**src/rtl/tx_scheduler_if.sv**
```systemverilog
// Handshake bundle between two word requesters, the scheduler and a UART transmitter.
interface tx_scheduler_if #(
  parameter int N_DATA = 8,
  parameter int N_WORD = 32
);
  logic              req_a_valid;
  logic [N_WORD-1:0] req_a_data;
  logic [1:0]        req_a_nbytes_m1;
  logic              req_a_ready;
  logic              req_b_valid;
  logic [N_WORD-1:0] req_b_data;
  logic [1:0]        req_b_nbytes_m1;
  logic              req_b_ready;
  logic              tx_start;
  logic [N_DATA-1:0] tx_din;
  logic              tx_idle;
  logic [1:0]        grant;
  logic              busy;
  logic              word_done;

  modport master (
    output req_a_valid, req_a_data, req_a_nbytes_m1,
    output req_b_valid, req_b_data, req_b_nbytes_m1,
    output tx_idle,
    input  req_a_ready, req_b_ready, tx_start, tx_din, grant, busy, word_done
  );

  modport slave (
    input  req_a_valid, req_a_data, req_a_nbytes_m1,
    input  req_b_valid, req_b_data, req_b_nbytes_m1,
    input  tx_idle,
    output req_a_ready, req_b_ready, tx_start, tx_din, grant, busy, word_done
  );
endinterface

```
**src/rtl/tx_scheduler.sv**
```systemverilog
// Round-robin scheduler that serialises words from two requesters, LSB byte first,
// into a byte-wide UART transmitter using its idle level as flow control.
module tx_scheduler #(
  parameter int N_DATA = 8,
  parameter int N_WORD = 32
) (
  input logic           clock,
  input logic           reset_i,
  tx_scheduler_if.slave bus
);

  typedef enum logic [2:0] {
    IDLE,
    LOAD,
    START,
    WAIT_BUSY,
    WAIT_IDLE,
    NEXT
  } state_t;

  state_t            state;
  logic [N_WORD-1:0] word_q;
  logic [1:0]        nbm1_q;
  logic [1:0]        idx_q;
  logic              prio_b;

  logic              pick_b;
  logic [N_WORD-1:0] win_data;
  logic [1:0]        win_nbm1;

  // B wins when it is alone, or when both ask and A was served last.
  always_comb begin
    pick_b   = bus.req_b_valid & (~bus.req_a_valid | prio_b);
    win_data = pick_b ? bus.req_b_data : bus.req_a_data;
    win_nbm1 = pick_b ? bus.req_b_nbytes_m1 : bus.req_a_nbytes_m1;
  end

  always_ff @(posedge clock or negedge reset_i) begin
    if (!reset_i) begin
      state           <= IDLE;
      word_q          <= '0;
      nbm1_q          <= '0;
      idx_q           <= '0;
      prio_b          <= 1'b0;
      bus.req_a_ready <= 1'b0;
      bus.req_b_ready <= 1'b0;
      bus.tx_start    <= 1'b0;
      bus.tx_din      <= '0;
      bus.grant       <= '0;
      bus.busy        <= 1'b0;
      bus.word_done   <= 1'b0;
    end else begin
      bus.req_a_ready <= 1'b0;
      bus.req_b_ready <= 1'b0;
      bus.tx_start    <= 1'b0;
      bus.word_done   <= 1'b0;
      unique case (state)
        IDLE: begin
          if (bus.req_a_valid || bus.req_b_valid) begin
            word_q          <= win_data;
            nbm1_q          <= win_nbm1;
            idx_q           <= '0;
            bus.tx_din      <= win_data[N_DATA-1:0];
            bus.grant       <= pick_b ? 2'b10 : 2'b01;
            bus.req_a_ready <= ~pick_b;
            bus.req_b_ready <= pick_b;
            prio_b          <= ~pick_b;
            bus.busy        <= 1'b1;
            state           <= LOAD;
          end
        end
        LOAD: state <= START;
        START: begin
          if (bus.tx_idle) begin
            bus.tx_start <= 1'b1;
            state        <= WAIT_BUSY;
          end
        end
        WAIT_BUSY: if (!bus.tx_idle) state <= WAIT_IDLE;
        WAIT_IDLE: if (bus.tx_idle) state <= NEXT;
        NEXT: begin
          if (idx_q == nbm1_q) begin
            bus.word_done <= 1'b1;
            bus.grant     <= '0;
            bus.busy      <= 1'b0;
            state         <= IDLE;
          end else begin
            // The word is shifted down so the next byte always sits just above the current one.
            idx_q      <= idx_q + 2'd1;
            word_q     <= word_q >> N_DATA;
            bus.tx_din <= word_q[2*N_DATA-1:N_DATA];
            state      <= START;
          end
        end
        default: state <= IDLE;
      endcase
    end
  end

endmodule

```
**src/flat_wrapper.sv**
```systemverilog
// flat-port wrapper written by rule: the top's interface ports become plain ports
module tx_scheduler_flat 
#(
  parameter int N_DATA = 8,
  parameter int N_WORD = 32
)
  (clock, reset_i, bus_req_a_valid, bus_req_a_data, bus_req_a_nbytes_m1, bus_req_b_valid, bus_req_b_data, bus_req_b_nbytes_m1, bus_tx_idle, bus_req_a_ready, bus_req_b_ready, bus_tx_start, bus_tx_din, bus_grant, bus_busy, bus_word_done);
  tx_scheduler_if #(.N_DATA(N_DATA), .N_WORD(N_WORD)) bus_i ();
  input logic clock;
  input logic reset_i;
  input wire logic [$bits(bus_i.req_a_valid)-1:0] bus_req_a_valid;
  input wire logic [$bits(bus_i.req_a_data)-1:0] bus_req_a_data;
  input wire logic [$bits(bus_i.req_a_nbytes_m1)-1:0] bus_req_a_nbytes_m1;
  input wire logic [$bits(bus_i.req_b_valid)-1:0] bus_req_b_valid;
  input wire logic [$bits(bus_i.req_b_data)-1:0] bus_req_b_data;
  input wire logic [$bits(bus_i.req_b_nbytes_m1)-1:0] bus_req_b_nbytes_m1;
  input wire logic [$bits(bus_i.tx_idle)-1:0] bus_tx_idle;
  output wire logic [$bits(bus_i.req_a_ready)-1:0] bus_req_a_ready;
  output wire logic [$bits(bus_i.req_b_ready)-1:0] bus_req_b_ready;
  output wire logic [$bits(bus_i.tx_start)-1:0] bus_tx_start;
  output wire logic [$bits(bus_i.tx_din)-1:0] bus_tx_din;
  output wire logic [$bits(bus_i.grant)-1:0] bus_grant;
  output wire logic [$bits(bus_i.busy)-1:0] bus_busy;
  output wire logic [$bits(bus_i.word_done)-1:0] bus_word_done;
  assign bus_i.req_a_valid = bus_req_a_valid;
  assign bus_i.req_a_data = bus_req_a_data;
  assign bus_i.req_a_nbytes_m1 = bus_req_a_nbytes_m1;
  assign bus_i.req_b_valid = bus_req_b_valid;
  assign bus_i.req_b_data = bus_req_b_data;
  assign bus_i.req_b_nbytes_m1 = bus_req_b_nbytes_m1;
  assign bus_i.tx_idle = bus_tx_idle;
  assign bus_req_a_ready = bus_i.req_a_ready;
  assign bus_req_b_ready = bus_i.req_b_ready;
  assign bus_tx_start = bus_i.tx_start;
  assign bus_tx_din = bus_i.tx_din;
  assign bus_grant = bus_i.grant;
  assign bus_busy = bus_i.busy;
  assign bus_word_done = bus_i.word_done;
  tx_scheduler #(.N_DATA(N_DATA), .N_WORD(N_WORD)) u_core (.clock(clock), .reset_i(reset_i), .bus(bus_i));
endmodule
```
**config.mk**
```make
export PLATFORM = asap7
export DESIGN_NAME = tx_scheduler_flat
export DESIGN_NICKNAME = d
export VERILOG_FILES = /design/src/rtl/tx_scheduler_if.sv /design/src/rtl/tx_scheduler.sv /design/src/flat_wrapper.sv
export SDC_FILE = /design/constraint.sdc
export NUM_CORES = 1
export LEC_CHECK = 0
export ABC_AREA = 1
export BUFFER_PORTS_ARGS = -buffer_cell BUFx2_ASAP7_75t_R
export CORE_MARGIN = 2.5
export CORE_UTILIZATION = 36
export CORNER = TC
export CTS_CLUSTER_DIAMETER = 10
export DETAILED_ROUTE_END_ITERATION = 10
export GPL_TIMING_DRIVEN = 1
export PLACE_DENSITY = 0.59
export SLEW_MARGIN = 15
export SYNTH_ARGS = -nofsm -noshare
export SYNTH_HDL_FRONTEND = slang
export SYNTH_SLANG_ARGS = --single-unit
```
**constraint.sdc**
```tcl
# times in ps, capacitances in fF
create_clock -name clock -period 450 [get_ports clock]
set_clock_uncertainty 10 [all_clocks]
set_input_delay 22.5 -clock clock [delete_from_list [all_inputs] [get_ports clock]]
set_output_delay 22.5 -clock clock [all_outputs]
set_load 10 [all_outputs]
```
; ---- Word-level counts from Yosys, hierarchy flattened
; Cells that the tools add are included.
[word_totals]
out_inout_bits = 15
wordCells = 68
input_bits = 73
register_bits = 55
[op_classes]
muxes = 32
eq_ne = 12
addsub = 1
n_bitwise = 4
reduce_logical = 7
[op_table]
columns = op, n
row1 = $mux W32, 3
row2 = $pmux W32 S2, 1
row3 = $pmux W3 S6, 1
row4 = $mux W8, 2
row5 = $pmux W8 S2, 1
row6 = $mux W2, 7
row7 = $mux W3, 4
row8 = $mux W1, 10
row9 = $ne A2 B2 Y1 const B, 4
row10 = $pmux W2 S2, 2
row11 = $eq A3 B2 Y1 const B, 2
row12 = $eq A3 B3 Y1 const B, 2
row13 = $reduce_and A3 Y1, 2
row14 = $ne A2 B1 Y1 const B, 2
row15 = $reduce_and A4 Y1, 1
row16 = $eq A3 B1 Y1 const B, 1
row17 = $logic_not A3 Y1, 1
row18 = $add A2 B1 Y2 const B, 1
row19 = $eq A2 B2 Y1, 1
row20 = $not A1 Y1, 2
row21 = $pmux W1 S2, 1
row22 = $reduce_and A2 Y1, 1
row23 = $reduce_bool A2 Y1, 1
row24 = $and A1 B1 Y1, 1
row25 = 2 further kinds, 2

; ---- Longest topological paths before layout
; Gate-level depths: netlist (run 1).
[logic_depth]
depth_word = 6
depth_mapped = 10
mapped_depth_nobuf = 6

; ---- Least setup slack after synthesis (run 1)
; No wires, ideal clock.
[synth_timing]
path_type = reg2reg
startpoint = register u_core.state[0]
endpoint = register u_core.word_q[22]
slack_ps = 171.9
path_stages_with_launch = 11
arrival_time_ps = 244.3
t_required_ps = 416.2
period_less_slack_ps = 278.1
setup_time_ps = 23.8
n_path_buf = 4
cell_sequence = DFFASRHQNx1 BUFx6f INVx4 NAND2x2 NOR2x2 OAI21x1 BUFx6f AND2x2 BUFx6f BUFx12f OAI21x1
[synth_via]
elab_chain_cells = 3
elab_cells_between_ends = 7
classes_between = eq/ne: 3 / mux: 1 / reduce/logical: 3
[synth_lines]
columns = element, line
row1 = "start, declared", tx_scheduler.sv:21  ; state_t state;
row2 = "start signal, assigned", tx_scheduler.sv:40  ; state <= IDLE;
row3 = "start signal, assigned", tx_scheduler.sv:69  ; state <= LOAD;
row4 = "start signal, assigned", tx_scheduler.sv:72  ; LOAD: state <= START;
row5 = $eq A3 B3 Y1 / $logic_not A3 Y1 (equally long branches), tx_scheduler.sv:57  ; unique case (state)
row6 = "$ne A2 B2 Y1 (no source line), or another cell as far along", n/a
row7 = $reduce_and A3 Y1 (no source line), n/a
row8 = "end signal, assigned", tx_scheduler.sv:60  ; word_q <= win_data;
row9 = "end signal, assigned", tx_scheduler.sv:90  ; word_q <= word_q >> N_DATA;
row10 = "end, declared", tx_scheduler.sv:22  ; logic [N_WORD-1:0] word_q;
; Several ways; a longest one is shown, not always the timed one.
; A chain may end at the register's enable or synchronous reset.

; ---- Final worst setup path (run 1)
[layout_timing]
startpoint = register u_core.state[0]
endpoint = register u_core.word_q[25]
; Same word-level chain as after synthesis.

==> impl_metrics.env, run 1 <==
export IMPL_outcome="finished, final reports clean"
export IMPL_yosysSeqAreaShare_pct=32.3
export IMPL_gr_total_overflow=0
export IMPL_p_per_area_nw_per_um2=11500
export IMPL_worst_pin_slew_ps=223
export IMPL_clk_latency_ps=58
export IMPL_synth_area_sq_um=55.2
export IMPL_clockPowerShare_pct=9.8
export IMPL_num_io_pins=88
export IMPL_comb_power_share_pct=61.5
export IMPL_max_cap_violations=0
export IMPL_fp_row_count=45
export IMPL_areaGrowthSynthToFinish_pct=23.5
export IMPL_fin_tns_setup_ps=0
export IMPL_nets=638
export IMPL_grt_pass1_vias=3809
export IMPL_port_buffers=87
export IMPL_p_leak_nw=45.6
export IMPL_path_cells="INVx4 -> NAND2x2 -> NOR2x2 -> OAI21x1 -> BUFx3 -> NAND3x1 -> OAI21x1"
export IMPL_arrival_ps=388
export IMPL_die_h_microns=17.4
export IMPL_wirelength_mm=1.26
export IMPL_finalSetupViolCount=0
export IMPL_rsz0062_at_grt="false"
export IMPL_synth_area_per_cell_sq_um=0.137
export IMPL_crit_family="flip-flops"
export IMPL_die_w_microns=17.4
export IMPL_synth_xor_area_share_pct=0.872
export IMPL_ys_seq_elements=47
export IMPL_drtIter0Drc=52
export IMPL_start_util_pct=36.9
export IMPL_grt_pass1_wl_mm=2.01
export IMPL_path_buf_inv=2
export IMPL_synth_top_cell_by_area="DFFASRHQNx1"
export IMPL_wl_per_cell_microns=1.93
export IMPL_ir_drop_mv=3.86
export IMPL_rrSetupSlack_ps=91
export IMPL_dieArea_sq_um=302
export IMPL_synth_simple_gate_area_share_pct=32.8
export IMPL_fmax_mhz=2790
export IMPL_core_area_sq_um=150
export IMPL_vias_per_cell=6.08
export IMPL_synth_warnings=1
export IMPL_place_congestion=0.526
export IMPL_swShare_pct=49.7
export IMPL_crit_path_frequent_cell="OAI21x1"
export IMPL_critPathRequiredTime_ps=479
export IMPL_period_needed_ps=359
export IMPL_synth_compound_area_share_pct=22.6
export IMPL_synth_adder_area_share_pct=0
export IMPL_via_count=3991
export IMPL_post_route_drc_count=0
export IMPL_cts_sinks=47
export IMPL_drv_slew=0
export IMPL_hpwl_microns=956
export IMPL_p_seq_share_pct=28.7
export IMPL_synth_lib_cells_used_distinct=26
export IMPL_p_sw_w=0.000390
export IMPL_crit_fanout=35
export IMPL_min_period_over_period_pct=79.8
export IMPL_post_synth_top_area_fraction_pct=32.3
export IMPL_setup_worst_path_end_class="flip-flop"
export IMPL_synth_comb_area_leader="simple AND/OR/NAND/NOR gates"
export IMPL_crit_path_start_kind="flip-flop"
export IMPL_worst_path_max_delay_cell="DFFASRHQNx1"
export IMPL_cts_buffer_depth=2
export IMPL_ant_nets=0
export IMPL_path_clk_slew_ps=27
export IMPL_gr_usage_all_layers_pct=5.14
export IMPL_netlist_instances=404
export IMPL_drive_gt1_share_pct=35.5
export IMPL_dpl_cell_area_sq_um=63.5
export IMPL_hold_viol_final=0
export IMPL_cts_tree="built"
export IMPL_slowest_delay_ps=103
export IMPL_drt_first_pass_iters=4
export IMPL_antenna_cells=0
export IMPL_grt_max_degree=48
export IMPL_yosys_top_cells_area="DFFASRHQNx1 32%, NAND3x1 18%, OAI21x1 16%"
export IMPL_cts_inserted_buffers=5
export IMPL_relSlewSlack_pct=30.4
export IMPL_cts_htree_levels=2
export IMPL_internal_power_w=0.000396
export IMPL_cts_root_buf="BUFx4"
export IMPL_worst_setup_path_type="flip-flop to flip-flop"
export IMPL_design_area_sq_um=68.2
export IMPL_min_path_type="primary input to flip-flop"
[synth_stat cells]
cell / n
NAND3x1: 61
INVx2: 1
NAND3x2: 1
OR2x2: 1
NOR2x2: 2
BUFx2: 27
INVx1: 52
NAND2x2: 1
AOI21x1: 25
OA21x2: 1
BUFx6f: 3
BUFx3: 6
NOR2x1: 10
AND2x2: 34
NAND2x1: 32
AO21x1: 1
TIEHIx1: 1
DFFASRHQNx1: 47
XOR2x2: 2
BUFx12f: 3
OAI21x1: 78
AND3x1: 9
OAI22x1: 2
XNOR2x2: 1
INVx4: 2
OR3x1: 1
[cells by family (layout without fill, tap and decap cells)]
kind of cell	Yosys count	after routing
buf+inv	94	210
xor+xnor	3	3
flops	47	47
compound gates	107	107
simple gates	152	152
other cells	1	47
[routing by layer]
| metal | wire length (microns) | track usage [%] | vias up |
|---|---|---|---|
| M5 | 76 | 2.12 | 2 |
| M3 | 552 | 9.10 | 172 |
| M2 | 529 | 12.1 | 2191 |
| M4 | 105 | 1.88 | 53 |
| M6 | 0 | 0 | 2 |
| M7 | 0 | 0 | - |
| M1 | - | - | 1571 |
[final timing paths]
kind | endpoint | start | cells after the start
setup / recovery | u_core.word_q[25] | u_core.state[0] | 7
hold / removal | u_core.state[1] | bus_tx_idle | 5
setup reg to reg | u_core.word_q[25] | u_core.state[0] | 7
hold reg to reg | u_core.bus.grant[1] | u_core.bus.grant[1] | 1
max in group asynchronous | u_core.word_q[17] | reset_i | 2
min in group asynchronous | u_core.word_q[4] | reset_i | 2
[final cells by class]
type / instances / area, sq um
fill: 778 / 81.4
multi-input combinational: 262 / 31.1
sequential: 47 / 17.8
timing repair buffer: 147 / 11.1
tap: 90 / 2.62
inverter: 55 / 2.51
tie: 47 / 2.06
clock buffer: 8 / 0.933
[stage by stage]
step / setup WS [ps] / total power (W) / std cells / util [%] / hold WS, ps
CTS: 88.0 / 0.000793 / 656 / 45.6 / 1.70
global placement: 90.6 / 0.000699 / 597 / 42.5 / 37.3
finish: 91.1 / 0.000786 / 656 / 45.6 / 1.98
floorplan: 172 / 0.000672 / 450 / - / -8.66
global route: 74.6 / 0.000820 / 656 / 45.6 / 1.55
detailed placement: 85.4 / 0.000703 / 597 / 42.5 / 37.4
[state kept, by name, indices dropped and copies added, names as in the netlist, 2 cells and up]
name and flops:
u_core.word_q 32, u_core.idx_q 2, u_core.nbm1_q 2, u_core.state 3, u_core.bus.grant 2
[power groups by stage]
stage / Combinational [W] / Sequential, W / Clock (W)
after floorplan: 0.000456 / 0.000216 / 0
after global routing: 0.000510 / 0.000229 / 0.0000818
after detailed placement: 0.000473 / 0.000230 / 0
final: 0.000483 / 0.000226 / 0.0000769
after CTS: 0.000489 / 0.000226 / 0.0000783
after global placement: 0.000470 / 0.000229 / 0
[worst min-delay path, cell delays in order]
cell and delay (ps):
BUFx2 13, BUFx2 20, AOI21x1 11, OAI21x1 13
OAI21x1 8
[layout by cell type, fill, tap and decap left out]
cell type | Yosys | layout
AND2x2 | 34 | 34
AND3x1 | 9 | 9
AO21x1 | 1 | 1
AOI21x1 | 25 | 25
BUFx2 | 27 | 139
BUFx3 | 6 | 4
BUFx4 | 0 | 5
BUFx6f | 3 | 5
BUFx8 | 0 | 2
DFFASRHQNx1 | 47 | 47
INVx1 | 52 | 52
INVx2 | 1 | 1
INVx4 | 2 | 2
NAND2x1 | 32 | 32
NAND2x2 | 1 | 1
NAND3x1 | 61 | 61
NAND3x2 | 1 | 1
NOR2x1 | 10 | 10
NOR2x2 | 2 | 2
OA21x2 | 1 | 1
OAI21x1 | 78 | 78
OAI22x1 | 2 | 2
OR2x2 | 1 | 1
OR3x1 | 1 | 1
TIEHIx1 | 1 | 47
XNOR2x2 | 1 | 1
XOR2x2 | 2 | 2
[timing repair]
item | in CTS | in global routing
endpoints found under the hold margin | 54 | 0
endpoints found under the setup margin | 0 | 0
hold buffers | 51 | 0
setup buffers | 0 | 0
resized for setup | 0 | 0
Power figures use the tool's default switching activity.
==> inputs of run 2 (changes only) <==
==> constraint.sdc (replaced) <==
# times in ps, capacitances in fF
create_clock -name clock -period 340 [get_ports clock]
set_clock_uncertainty 10 [all_clocks]
set_input_delay 17 -clock clock [delete_from_list [all_inputs] [get_ports clock]]
set_output_delay 17 -clock clock [all_outputs]
set_load 10 [all_outputs]
==> impl_metrics.env, run 2 (synthesized netlist as in run 1, its figures left out) <==
export IMPL_design_area_sq_um=71.3
export IMPL_grt_busiest_layer="M2"
export IMPL_max_cap_violations=0
export IMPL_rsz0062_at_grt="false"
export IMPL_grt_max_degree=48
export IMPL_cts_htree_levels=2
export IMPL_cts_sinks=47
export IMPL_top_regs="u_core.word_q x32, u_core.state x3"
export IMPL_wirelength_mm=1.25
export IMPL_fmax_mhz=3240
export IMPL_cts_setup_buffers=0
export IMPL_fill_cells=819
export IMPL_path_clk_slew_ps=26
export IMPL_gr_usage_all_layers_pct=5.09
export IMPL_use_m3_pct=9.23
export IMPL_grt_util_m4_pct=1.88
export IMPL_core_area_sq_um=150
export IMPL_reg2reg_from="u_core.state[1]"
export IMPL_drt_first_pass_iters=4
export IMPL_finalSetupViolCount=0
export IMPL_fin_tns_setup_ps=0
export IMPL_p_leak_nw=49.0
export IMPL_relSlewSlack_pct=31.8
export IMPL_dpl_cell_area_sq_um=64.2
export IMPL_hold_slack_ps=-2.18
export IMPL_grt_use_m2_pct=11.7
export IMPL_outcome="finished with violations"
export IMPL_grt_pass1_wl_mm=2.00
export IMPL_arrival_ps=339
export IMPL_timing_rr_end="u_core.word_q[13]"
export IMPL_crit_path_start_kind="flip-flop"
export IMPL_die_h_microns=17.4
export IMPL_drv_slew=0
export IMPL_dieArea_sq_um=302
export IMPL_gr_total_overflow=0
export IMPL_antenna_cells=0
export IMPL_vias_per_cell=5.88
export IMPL_wl_per_cell_microns=1.78
export IMPL_die_w_microns=17.4
export IMPL_start_util_pct=36.9
export IMPL_setup_worst_path_end_class="flip-flop"
export IMPL_cts_root_buf="BUFx4"
export IMPL_regMostFlops="u_core.word_q"
export IMPL_grt_pass1_vias=3926
export IMPL_fp_row_count=45
export IMPL_cts_inserted_buffers=5
export IMPL_cts_tree="built"
export IMPL_num_io_pins=88
export IMPL_post_route_drc_count=0
export IMPL_ir_drop_mv=4.82
export IMPL_cts_buffer_depth=2
export IMPL_ant_nets=0
export IMPL_r2r_worst_path_cells=6
export IMPL_areaGrowthSynthToFinish_pct=29.2
export IMPL_crit_fanout=17
export IMPL_drive_gt1_share_pct=40.3
export IMPL_place_congestion=0.529
export IMPL_violations="negative hold slack"
export IMPL_p_per_area_nw_per_um2=14700
export IMPL_drtIter0Drc=61
export IMPL_largest_register_ffs=32
export IMPL_via_count=4125
export IMPL_clk_latency_ps=58
export IMPL_rrSetupSlack_ps=31
export IMPL_worst_setup_path_type="flip-flop to flip-flop"
export IMPL_final_cell_mix="177 x BUFx2, 78 x OAI21x1, 61 x NAND3x1"
export IMPL_hpwl_microns=963
export IMPL_min_path_type="primary input to asynchronous set/reset pin"
export IMPL_period_needed_ps=309
export IMPL_nets=684
export IMPL_port_buffers=87
export IMPL_critPathRequiredTime_ps=370
export IMPL_hold_viol_final=3
export IMPL_min_period_over_period_pct=90.9
export IMPL_worst_pin_slew_ps=218
export IMPL_mostFrequentLayoutCell="BUFx2"
[run 2: cell count changes in the layout (fill, tap and decap cells not counted)]
cell | before | now
INVx3 | 0 | 1
BUFx3 | 4 | 13
BUFx6f | 5 | 4
BUFx8 | 2 | 0
BUFx2 | 139 | 177
[run 2: area by class of cell]
class	instances	area, sq um	share of cell area (%)
clock buffer	6	0.583	0.818
clock inverter	1	0.0729	0.102
inverter	55	2.51	3.52
multi-input combinational	262	31.1	43.6
sequential	47	17.8	25.0
tap	90	2.62	3.68
tie	47	2.06	2.88
timing repair buffer	193	14.6	20.4
[run 2: worst max path at each step]
stage               startpoint                end  slack (ps)  cells after the start
6_report       u_core.state[1]  u_core.word_q[13]          31                      6
5_1_grt        u_core.state[1]   u_core.word_q[0]          21                      6
4_1_cts        u_core.state[1]   u_core.word_q[5]          33                      6
3_5_place_dp   u_core.state[1]  u_core.word_q[13]          31                      6
3_3_place_gp   u_core.state[1]  u_core.word_q[14]          34                      6
2_1_floorplan  u_core.state[0]  u_core.word_q[22]          62                     10
[run 2: per-layer routing]
layer  vias to the layer above  wire length, microns
M7                           -                     0
M6                           0                     0
M5                           0                    66
M4                          51                   107
M3                         177                   552
M2                        2235                   524
M1                        1662                     -
[run 2: stage by stage]
stage	hold WS (ps)	total power (W)	setup WS, ps	util, %	std cells
finish	-2.18	0.00105	31.0	47.7	701
global route	0.00375	0.00109	20.8	47.7	701
CTS	0.0514	0.00106	33.3	47.6	699
detailed placement	32.1	0.000939	31.1	42.9	605
global placement	32.5	0.000932	34.3	42.9	605
floorplan	-14.2	0.000889	61.9	-	450
[run 2: worst max-delay path, stage by stage, from the launching register on]
cell and delay (ps):
DFFASRHQNx1 96, NAND3x2 45, NOR2x2 32, INVx4 18
BUFx3 48, NAND3x1 20, OAI21x1 11
[run 2: power by group]
| part | internal, W | switching [W] | total (W) |
|---|---|---|---|
| clock | 0.0000310 | 0.0000522 | 0.0000832 |
| combinational | 0.000240 | 0.000431 | 0.000671 |
| sequential | 0.000256 | 0.0000371 | 0.000293 |
[run 2: repair_timing]
action	in CTS	in global routing
gates resized for setup	0	0
endpoints found under the setup margin	0	0
hold buffers	87	2
endpoints found under the hold margin	84	2
==> inputs of run 3 (changes only) <==
--- a/config.mk
+++ b/config.mk
@@ -7,13 +7,16 @@
 export LEC_CHECK = 0
 export ABC_AREA = 1
 export BUFFER_PORTS_ARGS = -buffer_cell BUFx2_ASAP7_75t_R
+export CAP_MARGIN = 40
+export CELL_PAD_IN_SITES_DETAIL_PLACEMENT = 1
+export CELL_PAD_IN_SITES_GLOBAL_PLACEMENT = 2
 export CORE_MARGIN = 2.5
 export CORE_UTILIZATION = 36
 export CORNER = TC
 export CTS_CLUSTER_DIAMETER = 10
 export DETAILED_ROUTE_END_ITERATION = 10
 export GPL_TIMING_DRIVEN = 1
-export PLACE_DENSITY = 0.59
+export PLACE_DENSITY = 0.82
 export SLEW_MARGIN = 15
 export SYNTH_ARGS = -nofsm -noshare
 export SYNTH_HDL_FRONTEND = slang
==> impl_metrics.env, run 3 (synthesized netlist as in run 1, its figures left out) <==
export IMPL_fmax_mhz=3170
export IMPL_grt_max_degree=48
export IMPL_post_route_drc_count=0
export IMPL_dieArea_sq_um=302
export IMPL_ant_nets=0
export IMPL_setup_worst_path_end_class="flip-flop"
export IMPL_gr_total_overflow=0
export IMPL_p_per_area_nw_per_um2=14900
export IMPL_worst_path_max_delay_cell="DFFASRHQNx1"
export IMPL_cts_sinks=47
export IMPL_via_count=4241
export IMPL_min_path_type="primary input to asynchronous set/reset pin"
export IMPL_p_leak_nw=48.5
export IMPL_worst_setup_path_type="flip-flop to flip-flop"
export IMPL_core_area_sq_um=150
export IMPL_mostFrequentLayoutCell="BUFx2"
export IMPL_vias_per_cell=6.06
export IMPL_utilization_pct=47.6
export IMPL_wl_per_cell_microns=2.00
export IMPL_drive_gt1_share_pct=40.2
export IMPL_drt_first_pass_iters=4
export IMPL_worst_slack_ps=24.1
export IMPL_gr_usage_all_layers_pct=5.68
export IMPL_cts_tree="built"
export IMPL_final_cell_mix="177 x BUFx2, 78 x OAI21x1, 61 x NAND3x1"
export IMPL_ir_drop_mv=5.16
export IMPL_multi_input_area_sq_um=31.1
export IMPL_violations="negative hold slack"
export IMPL_die_w_microns=17.4
export IMPL_crit_path_start_kind="flip-flop"
export IMPL_fin_tns_setup_ps=0
export IMPL_finalSetupViolCount=0
export IMPL_outcome="finished with violations"
export IMPL_ff_latch_area_sq_um=17.8
export IMPL_cts_inserted_buffers=5
export IMPL_hpwl_mm=1.02
export IMPL_die_h_microns=17.4
export IMPL_largest_register_ffs=32
export IMPL_crit_fanout=18
export IMPL_cts_root_buf="BUFx4"
export IMPL_fp_row_count=45
export IMPL_period_needed_ps=316
export IMPL_regMostFlops="u_core.word_q"
export IMPL_rsz0062_at_grt="false"
export IMPL_fill_cells=1073
export IMPL_wirelength_mm=1.40
export IMPL_grt_pass1_wl_mm=2.22
export IMPL_port_buffers=87
export IMPL_ctsResizeCount=0
export IMPL_cts_buffer_depth=2
export IMPL_hold_viol_final=3
export IMPL_top_regs="u_core.word_q x32, u_core.state x3"
export IMPL_cts_htree_levels=2
export IMPL_worst_pin_slew_ps=236
export IMPL_preCtsSetupSlack_ps=24.8
export IMPL_relSlewSlack_pct=26.3
export IMPL_wl_m2_microns=555
export IMPL_start_util_pct=36.9
export IMPL_arrival_ps=358
export IMPL_antenna_cells=0
export IMPL_path_clk_slew_ps=28
export IMPL_max_cap_violations=0
export IMPL_drv_slew=0
export IMPL_m3WireLength_microns=666
export IMPL_m4_length_microns=96
export IMPL_critPathRequiredTime_ps=382
export IMPL_slowest_delay_ps=98
export IMPL_grt_pass1_vias=4255
export IMPL_areaGrowthSynthToFinish_pct=28.9
export IMPL_hold_slack_ps=-5.17
export IMPL_nets=682
export IMPL_clk_latency_ps=59
export IMPL_path_cells="NAND3x2 -> NOR2x2 -> INVx4 -> AND2x2 -> BUFx6f -> OAI21x1"
export IMPL_num_io_pins=88
export IMPL_min_period_over_period_pct=92.9
export IMPL_place_congestion=0.529
export IMPL_drtIter0Drc=59
-- run 3: cell count changes in the layout (fill, tap and decap cells not counted) --
| cell | previous run | this run |
|---|---|---|
| INVx3 | 1 | 2 |
| BUFx3 | 13 | 12 |
| BUFx6f | 4 | 3 |
-- run 3: layer usage --
metal | vias to the layer above | GRT usage [%] | share of wire (%)
M3 | 167 | 11.1 | 48
M6 | 0 | 0 | 0
M4 | 47 | 1.98 | 6.9
M7 | - | 0 | 0
M2 | 2368 | 12.2 | 40
M1 | 1659 | - | -
M5 | 0 | 2.24 | 5.7
-- run 3: final timing paths --
check                               startpoint                  end  slack [ps]  depth (start not counted)
max                            u_core.state[1]    u_core.word_q[19]          24                          6
min in group clock                 bus_tx_idle  u_core.bus.tx_start           2                          5
max reg2reg                    u_core.state[1]    u_core.word_q[19]          24                          6
min reg2reg                u_core.bus.grant[1]  u_core.bus.grant[1]          46                          1
max in group asynchronous              reset_i      u_core.state[1]         269                          2
min                                    reset_i    u_core.word_q[19]          -5                          2
-- run 3: through the flow --
step	hold slack, ps	instance area (sq um)	instances	total power (W)
after floorplan	-14.2	57.2	450	0.000889
after global placement	33.1	63.9	603	0.000933
after detailed placement	32.4	63.9	603	0.000941
after CTS	0.323	71.1	699	0.00106
after global routing	0.398	71.2	700	0.00110
final	-5.17	71.2	700	0.00106
-- run 3: what timing repair did --
item | CTS | global route
setup endpoints to repair | 0 | 0
hold buffers | 88 | 1
setup buffers | 0 | 0
endpoints found under the hold margin | 84 | 1
-- run 3: final cells by class --
class                   count  share of cell area [%]
multi-input cells         262                    43.7
clock inverters             2                   0.205
well taps                  90                    3.69
inverters                  55                    3.52
flip-flops and latches     47                    25.0
clock buffers               6                   0.820
repair buffers            191                    20.1
tie cells                  47                    2.89
-- run 3: power breakdown --
group	switching (W)	leakage, nW	internal [W]
Combinational	0.000436	39.9	0.000238
Clock	0.0000552	0.819	0.0000321
Sequential	0.0000393	7.79	0.000256
Total	0.000531	48.5	0.000526
-- run 3: worst max-delay path: cells and delay by family (launching register included) --
kind	cells	cell delay [ps]
flops	1	98
compound gates	1	14
buf+inv	2	54
simple gates	3	125
